File: config.mk
export PLATFORM = asap7
export DESIGN_NAME = prism_aux_bank_flat
export DESIGN_NICKNAME = d
export VERILOG_FILES = /design/src/rtl/prism_aux_pkg.sv /design/src/rtl/prism_aux_bank_if.sv /design/src/rtl/prism_aux_counter.sv /design/src/rtl/prism_aux_bank.sv /design/src/flat_wrapper.sv
export SDC_FILE = /design/constraint.sdc
export NUM_CORES = 1
export LEC_CHECK = 0
export BUFFER_PORTS_ARGS = -buffer_cell BUFx2_ASAP7_75t_R
export CAP_MARGIN = 20
export CORE_AREA = 3 3 15.4 24.8
export CORNER = WC
export DETAILED_ROUTE_END_ITERATION = 12
export DIE_AREA = 0 0 18.4 27.8
export GPL_ROUTABILITY_DRIVEN = 0
export GPL_TIMING_DRIVEN = 0
export PLACE_DENSITY = 0.94
export SLEW_MARGIN = 10
export SYNTH_ARGS = -nofsm -noshare
export SYNTH_HDL_FRONTEND = slang
export SYNTH_HIERARCHICAL = 1
export SYNTH_MINIMUM_KEEP_SIZE = 0
export SYNTH_SLANG_ARGS = --single-unit
File: constraint.sdc
# times in ps, capacitances in fF
create_clock -name clk -period 950 [get_ports clk]
set_clock_uncertainty 10 [all_clocks]
set_input_delay 95 -clock clk [delete_from_list [all_inputs] [get_ports clk]]
set_output_delay 95 -clock clk [all_outputs]
set_load 1 [all_outputs]
File: src/rtl/prism_aux_pkg.sv
// Shared constants for the PRISM auxiliary bank: register word indices,
// CTRL/IRQ field positions and the counter mode encoding.
package prism_aux_pkg;

  typedef logic [31:0] word_t;

  // Word indices on the register port
  localparam logic [3:0] ADDR_CTRL  = 4'd0;
  localparam logic [3:0] ADDR_SHIFT = 4'd1;
  localparam logic [3:0] ADDR_IRQ   = 4'd2;
  localparam int         CNT_BASE   = 4;

  // CTRL field positions
  localparam int CTRL_DIR_BIT   = 0;
  localparam int CTRL_SEL_LSB   = 4;
  localparam int CTRL_SEL_W     = 3;
  localparam int CTRL_MODE_LSB  = 8;
  localparam int CTRL_CHAIN_LSB = 16;

  // IRQ field positions
  localparam int IRQ_MASK_LSB = 16;

  // Counter mode encoding
  localparam logic MODE_DOWN = 1'b0;
  localparam logic MODE_UP   = 1'b1;

  // Each counter occupies two words: preload/compare, then count
  function automatic logic [3:0] preload_addr(input int k);
    return 4'(CNT_BASE + 2 * k);
  endfunction

  function automatic logic [3:0] count_addr(input int k);
    return 4'(CNT_BASE + 2 * k + 1);
  endfunction

endpackage

File: src/rtl/prism_aux_bank_if.sv
// 32-bit register port between the TinyQV peripheral decode (master)
// and the auxiliary bank (slave). Read data is combinational.
interface prism_aux_bank_if;
  import prism_aux_pkg::*;

  logic [3:0] reg_addr;
  logic       reg_wr;
  word_t      reg_wdata;
  word_t      reg_rdata;

  modport master (
    output reg_addr,
    output reg_wr,
    output reg_wdata,
    input  reg_rdata
  );

  modport slave (
    input  reg_addr,
    input  reg_wr,
    input  reg_wdata,
    output reg_rdata
  );

endinterface

File: src/rtl/prism_aux_counter.sv
// One auxiliary counter: down-to-zero or up-to-compare, with its own
// preload/compare register, mode bit, terminal flag and rising-edge detect.
module prism_aux_counter
  import prism_aux_pkg::*;
#(
  parameter int CNT_W = 24
) (
  input  logic             clk,
  input  logic             rst,
  input  logic             halt,
  input  logic             enable,
  input  logic             step,
  input  logic             load,
  input  logic             mode_wr,
  input  logic             mode_d,
  input  logic             pre_wr,
  input  logic [CNT_W-1:0] pre_d,
  output logic             mode,
  output logic [CNT_W-1:0] count,
  output logic [CNT_W-1:0] preload,
  output logic             term,
  output logic             term_rise
);

  logic term_prev;

  // Mode and preload/compare are plain register-port fields
  always_ff @(posedge clk or posedge rst) begin
    if (rst) begin
      mode    <= MODE_DOWN;
      preload <= '0;
    end else begin
      if (mode_wr) mode <= mode_d;
      if (pre_wr)  preload <= pre_d;
    end
  end

  // Count update; step together with load is a hold, down mode saturates at 0
  always_ff @(posedge clk or posedge rst) begin
    if (rst) begin
      count <= '0;
    end else if (!halt) begin
      if (step && !load) begin
        if (mode == MODE_UP)
          count <= count + CNT_W'(1);
        else if (count != '0)
          count <= count - CNT_W'(1);
      end else if (load && !step && enable) begin
        count <= (mode == MODE_UP) ? '0 : preload;
      end
    end
  end

  assign term = (mode == MODE_UP) ? (count == preload) : (count == '0);

  // Previous terminal state resets high so reset itself is not an edge
  always_ff @(posedge clk or posedge rst) begin
    if (rst) term_prev <= 1'b1;
    else     term_prev <= term;
  end

  assign term_rise = term & ~term_prev;

endmodule

File: src/rtl/prism_aux_bank.sv
// PRISM auxiliary bank: NUM_CNT counters, a selectable-input shifter,
// an output latch, maskable per-counter interrupts and a register port.
// Optional counter cascade is built when PRISM_AUX_CHAIN_EN is defined.
module prism_aux_bank
  import prism_aux_pkg::*;
#(
  parameter int NUM_CNT   = 2,
  parameter int CNT_W     = 24,
  parameter int SHIFT_W   = 8,
  parameter int COMM_IN_W = 4,
  parameter int LATCH_W   = 4
) (
  input  logic                 clk,
  input  logic                 rst,
  input  logic                 halt,
  input  logic                 enable,
  input  logic [NUM_CNT-1:0]   cnt_step,
  input  logic [NUM_CNT-1:0]   cnt_load,
  output logic [NUM_CNT-1:0]   cnt_term,
  input  logic                 shift_en,
  input  logic [COMM_IN_W-1:0] comm_in,
  output logic                 shift_out,
  input  logic                 latch_en,
  input  logic [LATCH_W-1:0]   latch_d,
  output logic [LATCH_W-1:0]   latch_q,
  prism_aux_bank_if.slave      bus,
  output logic                 irq
);

  logic                    wr_ctrl, wr_shift, wr_irq;
  logic [NUM_CNT-1:0]      wr_pre;
  logic [NUM_CNT-1:0]      mode, term, term_rise, step_eff, chain;
  logic [NUM_CNT-1:0]      pending, mask;
  logic [CNT_W-1:0]        cnt_val [NUM_CNT];
  logic [CNT_W-1:0]        pre_val [NUM_CNT];
  logic                    shift_dir;
  logic [CTRL_SEL_W-1:0]   comm_sel;
  logic [SHIFT_W-1:0]      sreg;
  logic                    shift_in;
  word_t                   rdata;

  assign wr_ctrl  = bus.reg_wr && (bus.reg_addr == ADDR_CTRL);
  assign wr_shift = bus.reg_wr && (bus.reg_addr == ADDR_SHIFT);
  assign wr_irq   = bus.reg_wr && (bus.reg_addr == ADDR_IRQ);

  // Per-counter preload write strobes
  always_comb begin
    wr_pre = '0;
    for (int k = 0; k < NUM_CNT; k++)
      wr_pre[k] = bus.reg_wr && (bus.reg_addr == preload_addr(k));
  end

`ifdef PRISM_AUX_CHAIN_EN
  // Chain enables; the last counter has nothing to feed so its bit stays 0
  always_ff @(posedge clk or posedge rst) begin
    if (rst) begin
      chain <= '0;
    end else if (wr_ctrl) begin
      for (int k = 0; k < NUM_CNT; k++)
        chain[k] <= (k < NUM_CNT - 1) ? bus.reg_wdata[CTRL_CHAIN_LSB + k] : 1'b0;
    end
  end

  // A terminal rising edge on counter k adds one step to counter k+1
  always_comb begin
    step_eff = cnt_step;
    for (int k = 1; k < NUM_CNT; k++)
      step_eff[k] = cnt_step[k] | (chain[k-1] & term_rise[k-1]);
  end
`else
  assign chain    = '0;
  assign step_eff = cnt_step;
`endif

  for (genvar k = 0; k < NUM_CNT; k++) begin : g_cnt
    prism_aux_counter #(.CNT_W(CNT_W)) u_cnt (
      .clk       (clk),
      .rst       (rst),
      .halt      (halt),
      .enable    (enable),
      .step      (step_eff[k]),
      .load      (cnt_load[k]),
      .mode_wr   (wr_ctrl),
      .mode_d    (bus.reg_wdata[CTRL_MODE_LSB + k]),
      .pre_wr    (wr_pre[k]),
      .pre_d     (bus.reg_wdata[CNT_W-1:0]),
      .mode      (mode[k]),
      .count     (cnt_val[k]),
      .preload   (pre_val[k]),
      .term      (term[k]),
      .term_rise (term_rise[k])
    );
  end

  assign cnt_term = term;

  // Pending bits: a fresh terminal edge beats a same-cycle write-1-to-clear
  always_ff @(posedge clk or posedge rst) begin
    if (rst) begin
      pending <= '0;
      mask    <= '0;
    end else begin
      pending <= (pending & ~(wr_irq ? bus.reg_wdata[NUM_CNT-1:0] : '0)) | term_rise;
      if (wr_irq) mask <= bus.reg_wdata[IRQ_MASK_LSB +: NUM_CNT];
    end
  end

  assign irq = |(pending & mask);

  // CTRL shifter fields
  always_ff @(posedge clk or posedge rst) begin
    if (rst) begin
      shift_dir <= 1'b0;
      comm_sel  <= '0;
    end else if (wr_ctrl) begin
      shift_dir <= bus.reg_wdata[CTRL_DIR_BIT];
      comm_sel  <= bus.reg_wdata[CTRL_SEL_LSB +: CTRL_SEL_W];
    end
  end

  // Serial input select; out-of-range selections fall back to comm_in[0]
  always_comb begin
    shift_in = comm_in[0];
    for (int i = 0; i < COMM_IN_W; i++)
      if (comm_sel == CTRL_SEL_W'(i)) shift_in = comm_in[i];
  end

  // Shift register; a register write takes priority over a shift
  always_ff @(posedge clk or posedge rst) begin
    if (rst) begin
      sreg <= '0;
    end else if (wr_shift) begin
      sreg <= bus.reg_wdata[SHIFT_W-1:0];
    end else if (shift_en && !halt) begin
      if (shift_dir) sreg <= {shift_in, sreg[SHIFT_W-1:1]};
      else           sreg <= {sreg[SHIFT_W-2:0], shift_in};
    end
  end

  assign shift_out = shift_dir ? sreg[0] : sreg[SHIFT_W-1];

  // Output latch
  always_ff @(posedge clk or posedge rst) begin
    if (rst)                  latch_q <= '0;
    else if (latch_en && !halt) latch_q <= latch_d;
  end

  // Read mux; unmapped words and unused bits return 0
  always_comb begin
    rdata = '0;
    case (bus.reg_addr)
      ADDR_CTRL: begin
        rdata[CTRL_DIR_BIT]                 = shift_dir;
        rdata[CTRL_SEL_LSB +: CTRL_SEL_W]   = comm_sel;
        rdata[CTRL_MODE_LSB +: NUM_CNT]     = mode;
        rdata[CTRL_CHAIN_LSB +: NUM_CNT]    = chain;
      end
      ADDR_SHIFT: rdata[SHIFT_W-1:0] = sreg;
      ADDR_IRQ: begin
        rdata[NUM_CNT-1:0]              = pending;
        rdata[IRQ_MASK_LSB +: NUM_CNT]  = mask;
      end
      default: begin
        for (int k = 0; k < NUM_CNT; k++) begin
          if (bus.reg_addr == preload_addr(k)) rdata[CNT_W-1:0] = pre_val[k];
          if (bus.reg_addr == count_addr(k))   rdata[CNT_W-1:0] = cnt_val[k];
        end
      end
    endcase
  end

  assign bus.reg_rdata = rdata;

endmodule

File: src/flat_wrapper.sv
// flat-port wrapper written by rule: the top's interface ports become plain ports
module prism_aux_bank_flat import prism_aux_pkg::*;
#(
  parameter int NUM_CNT   = 2,
  parameter int CNT_W     = 24,
  parameter int SHIFT_W   = 8,
  parameter int COMM_IN_W = 4,
  parameter int LATCH_W   = 4
)
  (clk, rst, halt, enable, cnt_step, cnt_load, cnt_term, shift_en, comm_in, shift_out, latch_en, latch_d, latch_q, irq, bus_reg_addr, bus_reg_wr, bus_reg_wdata, bus_reg_rdata);
  prism_aux_bank_if bus_i ();
  input  logic clk;
  input  logic rst;
  input  logic halt;
  input  logic enable;
  input  logic [NUM_CNT-1:0] cnt_step;
  input  logic [NUM_CNT-1:0] cnt_load;
  output logic [NUM_CNT-1:0] cnt_term;
  input  logic shift_en;
  input  logic [COMM_IN_W-1:0] comm_in;
  output logic shift_out;
  input  logic latch_en;
  input  logic [LATCH_W-1:0] latch_d;
  output logic [LATCH_W-1:0] latch_q;
  output logic irq;
  input wire logic [$bits(bus_i.reg_addr)-1:0] bus_reg_addr;
  input wire logic [$bits(bus_i.reg_wr)-1:0] bus_reg_wr;
  input wire logic [$bits(bus_i.reg_wdata)-1:0] bus_reg_wdata;
  output wire logic [$bits(bus_i.reg_rdata)-1:0] bus_reg_rdata;
  assign bus_i.reg_addr = bus_reg_addr;
  assign bus_i.reg_wr = bus_reg_wr;
  assign bus_i.reg_wdata = bus_reg_wdata;
  assign bus_reg_rdata = bus_i.reg_rdata;
  prism_aux_bank #(.NUM_CNT(NUM_CNT), .CNT_W(CNT_W), .SHIFT_W(SHIFT_W), .COMM_IN_W(COMM_IN_W), .LATCH_W(LATCH_W)) u_core (.clk(clk), .rst(rst), .halt(halt), .enable(enable), .cnt_step(cnt_step), .cnt_load(cnt_load), .cnt_term(cnt_term), .shift_en(shift_en), .comm_in(comm_in), .shift_out(shift_out), .latch_en(latch_en), .latch_d(latch_d), .latch_q(latch_q), .bus(bus_i), .irq(irq));
endmodule
; Word level (Yosys, flattened, before mapping)
; Index checks and enable logic that the tools add are counted.
[totals]
out_inout_bits = 40
register_bits = 120
wordCells = 106
[op_classes]
mux = 33
bitwise = 9
eq_ne = 13
add_sub_neg = 4
reduce_logical = 33
[ops]
columns = operator, n
row1 = $mux W24, 14
row2 = $add A24 B1 Y24 const B, 2
row3 = $eq A24 B24 Y1, 2
row4 = $logic_not A24 Y1, 2
row5 = $reduce_bool A24 Y1, 2
row6 = $sub A24 B1 Y24 const B, 2
row7 = $mux W8, 3
row8 = $eq A4 B3 Y1 const B, 4
row9 = $logic_and A1 B1 Y1, 13
row10 = $mux W6, 2
row11 = $pmux W2 S2, 3
row12 = $pmux W3 S3, 1
row13 = $reduce_or A2 Y1, 4
row14 = $eq A3 B2 Y1 const B, 2
row15 = $mux W1, 6
row16 = $ne A3 B2 Y1 const B, 2
row17 = $pmux W1 S3, 2
row18 = $reduce_and A3 Y1, 2
row19 = $reduce_bool A2 Y1, 3
row20 = $logic_not A1 Y1, 5
row21 = $and A2 B2 Y2, 2
row22 = $eq A4 B1 Y1 const B, 1
row23 = $eq A4 B2 Y1 const B, 1
row24 = $logic_not A4 Y1, 1
row25 = 8 further kinds, 11

; Longest topological paths before layout
[depth]
depth_word = 7
depth_mapped = 12

; Modules after synthesis
; Netlist, hierarchy kept.
[by_module_without_submodules]
columns = module, instances, area_per_inst_um2, cells_each
row1 = prism_aux_counter, 2, 67.272, 543
row2 = prism_aux_bank, 1, 28.912, 239

; Worst setup path after synthesis
; OpenSTA, ideal clock, no wires.
[synth_timing]
path_type = register -> register
from = register u_core.g_cnt[0].u_cnt.mode
to = register u_core.g_cnt[0].u_cnt.count[22]
arrival_time_ps = 708.3
slack_ps = 193.0
t_required_ps = 901.3
setup_ps = 38.7
stages_incl_launch_ff = 13
path_cell_list = DFFASRHQNx1 > INVx1 > BUFx2 > BUFx2 > BUFx2 > FAx1 > INVx1 > OA21x2 > AOI21x1 > AOI21x1 > OA211x2 > OR4x1 > NAND3x1
[synth_via]
elab_chain_cells = 3
[synth_lines]
columns = item, line
row1 = "start, declared", prism_aux_counter.sv:18  ; output logic mode,
row2 = "start signal, assigned", prism_aux_counter.sv:33  ; if (mode_wr) mode <= mode_d;
row3 = $mux W24, prism_aux_counter.sv:49  ; count <= (mode == MODE_UP) ? '0 : preload;
row4 = $mux W24, prism_aux_counter.sv:48  ; end else if (load && !step && enable) begin
row5 = $mux W24, prism_aux_counter.sv:43  ; if (step && !load) begin
row6 = "end signal, assigned", prism_aux_counter.sv:45  ; count <= count + CNT_W'(1);
row7 = "end signal, assigned", prism_aux_counter.sv:47  ; count <= count - CNT_W'(1);
row8 = "end signal, assigned", prism_aux_counter.sv:49
row9 = "end, declared", prism_aux_counter.sv:19  ; output logic [CNT_W-1:0] count,
; Several ways; a longest one is shown, not always the timed one. The select of a mux whose other input is x is not followed.
; A chain may end at the register's enable or synchronous reset.

; Final worst setup path
[layout_timing]
from = register u_core.g_cnt[1].u_cnt.mode
to = register u_core.g_cnt[1].u_cnt.count[22]
[layout_via]
elab_chain_cells = 3
[layout_lines]
columns = item, line
row1 = "start, declared", prism_aux_counter.sv:18
row2 = "start signal, assigned", prism_aux_counter.sv:33
row3 = $mux W24, prism_aux_counter.sv:49
row4 = $mux W24, prism_aux_counter.sv:48
row5 = $mux W24, prism_aux_counter.sv:43
row6 = "end signal, assigned", prism_aux_counter.sv:45
row7 = "end signal, assigned", prism_aux_counter.sv:47
row8 = "end signal, assigned", prism_aux_counter.sv:49
row9 = "end, declared", prism_aux_counter.sv:19
; Several ways; a longest one is shown, not always the timed one. The select of a mux whose other input is x is not followed.

==> flow_summary_export.csv <==
group,metric,value,unit
sta,rsz0062_at_grt,"false",
cells_and_area,num-fill-cells,1183,
route,num_vias,14880,
cells_and_area,areaGrowthSynthToFinish,14.81,%
synth,synth-main-ff-cell,"DFFASRHQNx1",
route,final_antenna_net_count,0,
sta,hold_viol_final,0,
sta,fin_crit_sh,96.38,%
route,viasPerCell,8.636,
power,ir_drop,1637,uV
global_route,grt_usage,11.36,%
synth,synthCells,1325,
route,wl_m2,1.200,mm
route,drtIter0Drc,416,
floorplan,start_util,61.97,%
setup_path,arrival,981,ps
clock_network,post-cts-setup-buffer-count,0,
cells_and_area,final_nets,1609,
cells_and_area,drive_gt1_share,33.23,%
setup_path,critical_path_required,1016,ps
floorplan,die_h,27.80,um
route,route.detailed.drc,0,
synth,async_reset_ff_share,100.0,%
synth,synth_area,163.5,um2
floorplan,core,263.8,um2
clock_network,cts_buffer_depth,2,
route,m4_length,594,um
floorplan,die_w,18.40,um
sta,fmax,1.092,GHz
synth,synthSimpleGateAreaFrac,27.27,%
sta,slew_headroom,47.65,%
global_route,grt_pass1_wl,7.275,mm
placed_design,hpwl,4.083,mm
sta,period_minus_slack,915.6,ps
run,maxCapViolCount,0,
synth,synth_xor_area_share,3.336,%
clock_network,clkTransAtPathRegs,19,ps
setup_path,start_kind,"flop",
clock_network,cts_made_buffers,17,
hold_path,hp-class,"primary input to flop",
floorplan,rows,79,
route,dr.pass1.iters,4,
cells_and_area,n_antenna_cell,0,
synth,synth_compound_area_share,29.58,%
global_route,grt_max_degree,29,
power,powerDensity,4480,nW/um2
clock_network,cts_tree,"done",
setup_path,r2r_slack,34,ps
route,wl_per_cell,2.925,um
clock_network,clockRootBuffer,"BUFx8",
global_route,grt-ovfl-total,0,
route,drt-total-wl,5.039,mm
setup_path,crit_fanout,11,
setup_path,endpoint_kind,"flop",
placed_design,io_buffers,78,
floorplan,ios,95,
route,wl_m3,2.699,mm
global_route,grt_pass1_vias,13309,
synth,synth_seq_cells,120,
setup_path,path_class,"flop to flop",
sta,setup-violations-final,0,
synth,ys_types,50,
synth,synth_warnings,35,
sta,finalSetupTns,0,ps
floorplan,die_area,511.5,um2
status,status,"complete, no violations",
clock_network,cts.sinks,120,
synth,syn_area_per_cell,0.1234,um2
clock_network,htreeDepth,4,
clock_network,clock_latency,114,ps
synth,seq_area_frac_synth,27.83,%
sta,finalMaxSlewViolations,0,
sta,fin_hold_ws,6.668,ps
sta,tightest_slew,167.5,ps
power,leakagePower,1895,nW
synth,yosys.area_share.adder,0.2498,%
synth,synth_comb_area_leader,"compound AO/OA/AOI/OAI gates",
logic make-up after synthesis:
kind of cell    after synthesis
fa+ha+maj                     2
buf+inv                     311
simple gates                458
flops                       120
compound gates              396
other cells                   4
xor+xnor                     34
routing by layer:
metal / vias up / share of wire, % / global-route usage, %
M1: 5055 / - / -
M6: 4 / 0 / 0
M4: 380 / 12 / 2.683
M2: 7707 / 24 / 17.98
M5: 4 / 11 / 7.653
M3: 1730 / 54 / 26.54
M7: - / 0.24 / 0.2510
flip-flops by register name, indices dropped and copies added, names as in the netlist:
name,cells
u_core/g_cnt.u_cnt/term_prev,2
u_core/sreg,8
u_core/latch_q,4
u_core/mask,2
u_core/pending,2
u_core/comm_sel,3
u_core/g_cnt.u_cnt/preload,48
u_core/g_cnt.u_cnt/count,48
u_core/g_cnt.u_cnt/mode,2
u_core/shift_dir,1
cell type report:
| class | count | area, um2 | share of cell area, % |
|---|---|---|---|
| plain buffers | 114 | 10.19 | 5.431 |
| clock buffers | 21 | 5.992 | 3.193 |
| clock inverters | 11 | 1.254 | 0.6682 |
| inverters | 197 | 8.879 | 4.732 |
| multi-input cells | 890 | 98.78 | 52.64 |
| flip-flops and latches | 120 | 45.49 | 24.24 |
| well taps | 158 | 4.607 | 2.455 |
| tie cells | 128 | 5.599 | 2.983 |
| repair buffers | 84 | 6.867 | 3.659 |
cells in the mapped netlist (all sizes together), types with 8 or more instances:
cell type	count	area share, %
AND4	51	3.2
OA211	23	1.6
AND5	16	1.1
NAND2	99	5.4
XOR2	26	2.6
OAI22	8	0.71
AO21	57	3.1
OA22	8	0.71
OA21	100	6.2
OR2	38	2.1
DFFASRHQN	120	28
INV	197	5.4
AO222	22	2.4
NOR3	14	1.5
BUF	114	6.2
OR4	47	2.9
AND2	25	1.3
OR3	42	2.2
XNOR2	8	0.78
NAND3	10	0.98
AOI211	8	0.86
AO22	73	5.9
AND3	51	2.7
OAI21	21	1.5
OR5	13	0.93
AO32	18	1.3
AOI21	26	1.9
NOR2	52	2.8
AO221	14	1.3
final timing paths:
path | start | end | cells after the start
max | u_core/g_cnt[1].u_cnt/mode$_DFFE_PP0P_ | u_core/g_cnt[1].u_cnt/count[22]$_DFFE_PP0P_ | 12
min | latch_d[1] | u_core/latch_q[1]$_DFFE_PP0P_ | 2
max reg2reg | u_core/g_cnt[1].u_cnt/mode$_DFFE_PP0P_ | u_core/g_cnt[1].u_cnt/count[22]$_DFFE_PP0P_ | 12
min reg2reg | u_core/g_cnt[0].u_cnt/preload[12]$_DFFE_PP0P_ | u_core/g_cnt[0].u_cnt/count[12]$_DFFE_PP0P_ | 2
max in group asynchronous | rst | u_core/g_cnt[0].u_cnt/count[18]$_DFFE_PP0P_ | 4
min in group asynchronous | rst | u_core/sreg[0]$_DFFE_PP0P_ | 3
through the flow:
| step | instance area, um2 | std cells | worst slack, ps | total power, mW | utilization, % |
|---|---|---|---|---|---|
| after CTS | 187.4 | 1721 | 63.82 | 0.8264 | 71.05 |
| after global routing | 187.7 | 1723 | 31.96 | 0.8550 | 71.15 |
| after detailed placement | 180.1 | 1688 | 70.93 | 0.6541 | 68.27 |
| after global placement | 179.2 | 1685 | 72.84 | 0.6449 | 67.93 |
| final | 187.7 | 1723 | 34.40 | 0.8408 | 71.15 |
| after floorplan | 168.9 | 1449 | 193.0 | 0.5737 | - |
critical path: stages, from the launching register on:
cell         delay, ps
DFFASRHQNx1        145
INVx1               59
BUFx2               71
BUFx2               72
BUFx2               73
FAx1                93
INVx1               55
OA21x2              47
AOI21x1             45
AOI21x1             47
OA211x2             61
OR4x1               67
NAND3x1             22
cells in the final DEF, fill, tap and decap left out, drive strengths merged, types with 18 or more instances in the layout:
cell	instances
AND2	25
AND3	51
AND4	51
AO21	57
AO22	73
AO222	22
AO32	18
AOI21	26
BUF	219
DFFASRHQN	120
INV	207
NAND2	99
NOR2	52
OA21	100
OA211	23
OAI21	21
OR2	38
OR3	42
OR4	47
TIEHI	120
XOR2	26
repair_timing:
| action | in CTS | in global routing |
|---|---|---|
| gates resized for setup | 0 | 0 |
| hold buffers | 1 | 0 |
| endpoints found under the hold margin | 8 | 0 |
power by group:
part | switching, mW | leakage (nW) | internal, mW | total, mW
clock | 0.0615 | 148 | 0.110 | 0.172
sequential | 0.0365 | 299 | 0.164 | 0.201
combinational | 0.263 | 1450 | 0.203 | 0.468
total | 0.361 | 1890 | 0.478 | 0.841
No activity file was read; power rests on OpenSTA's default activity.
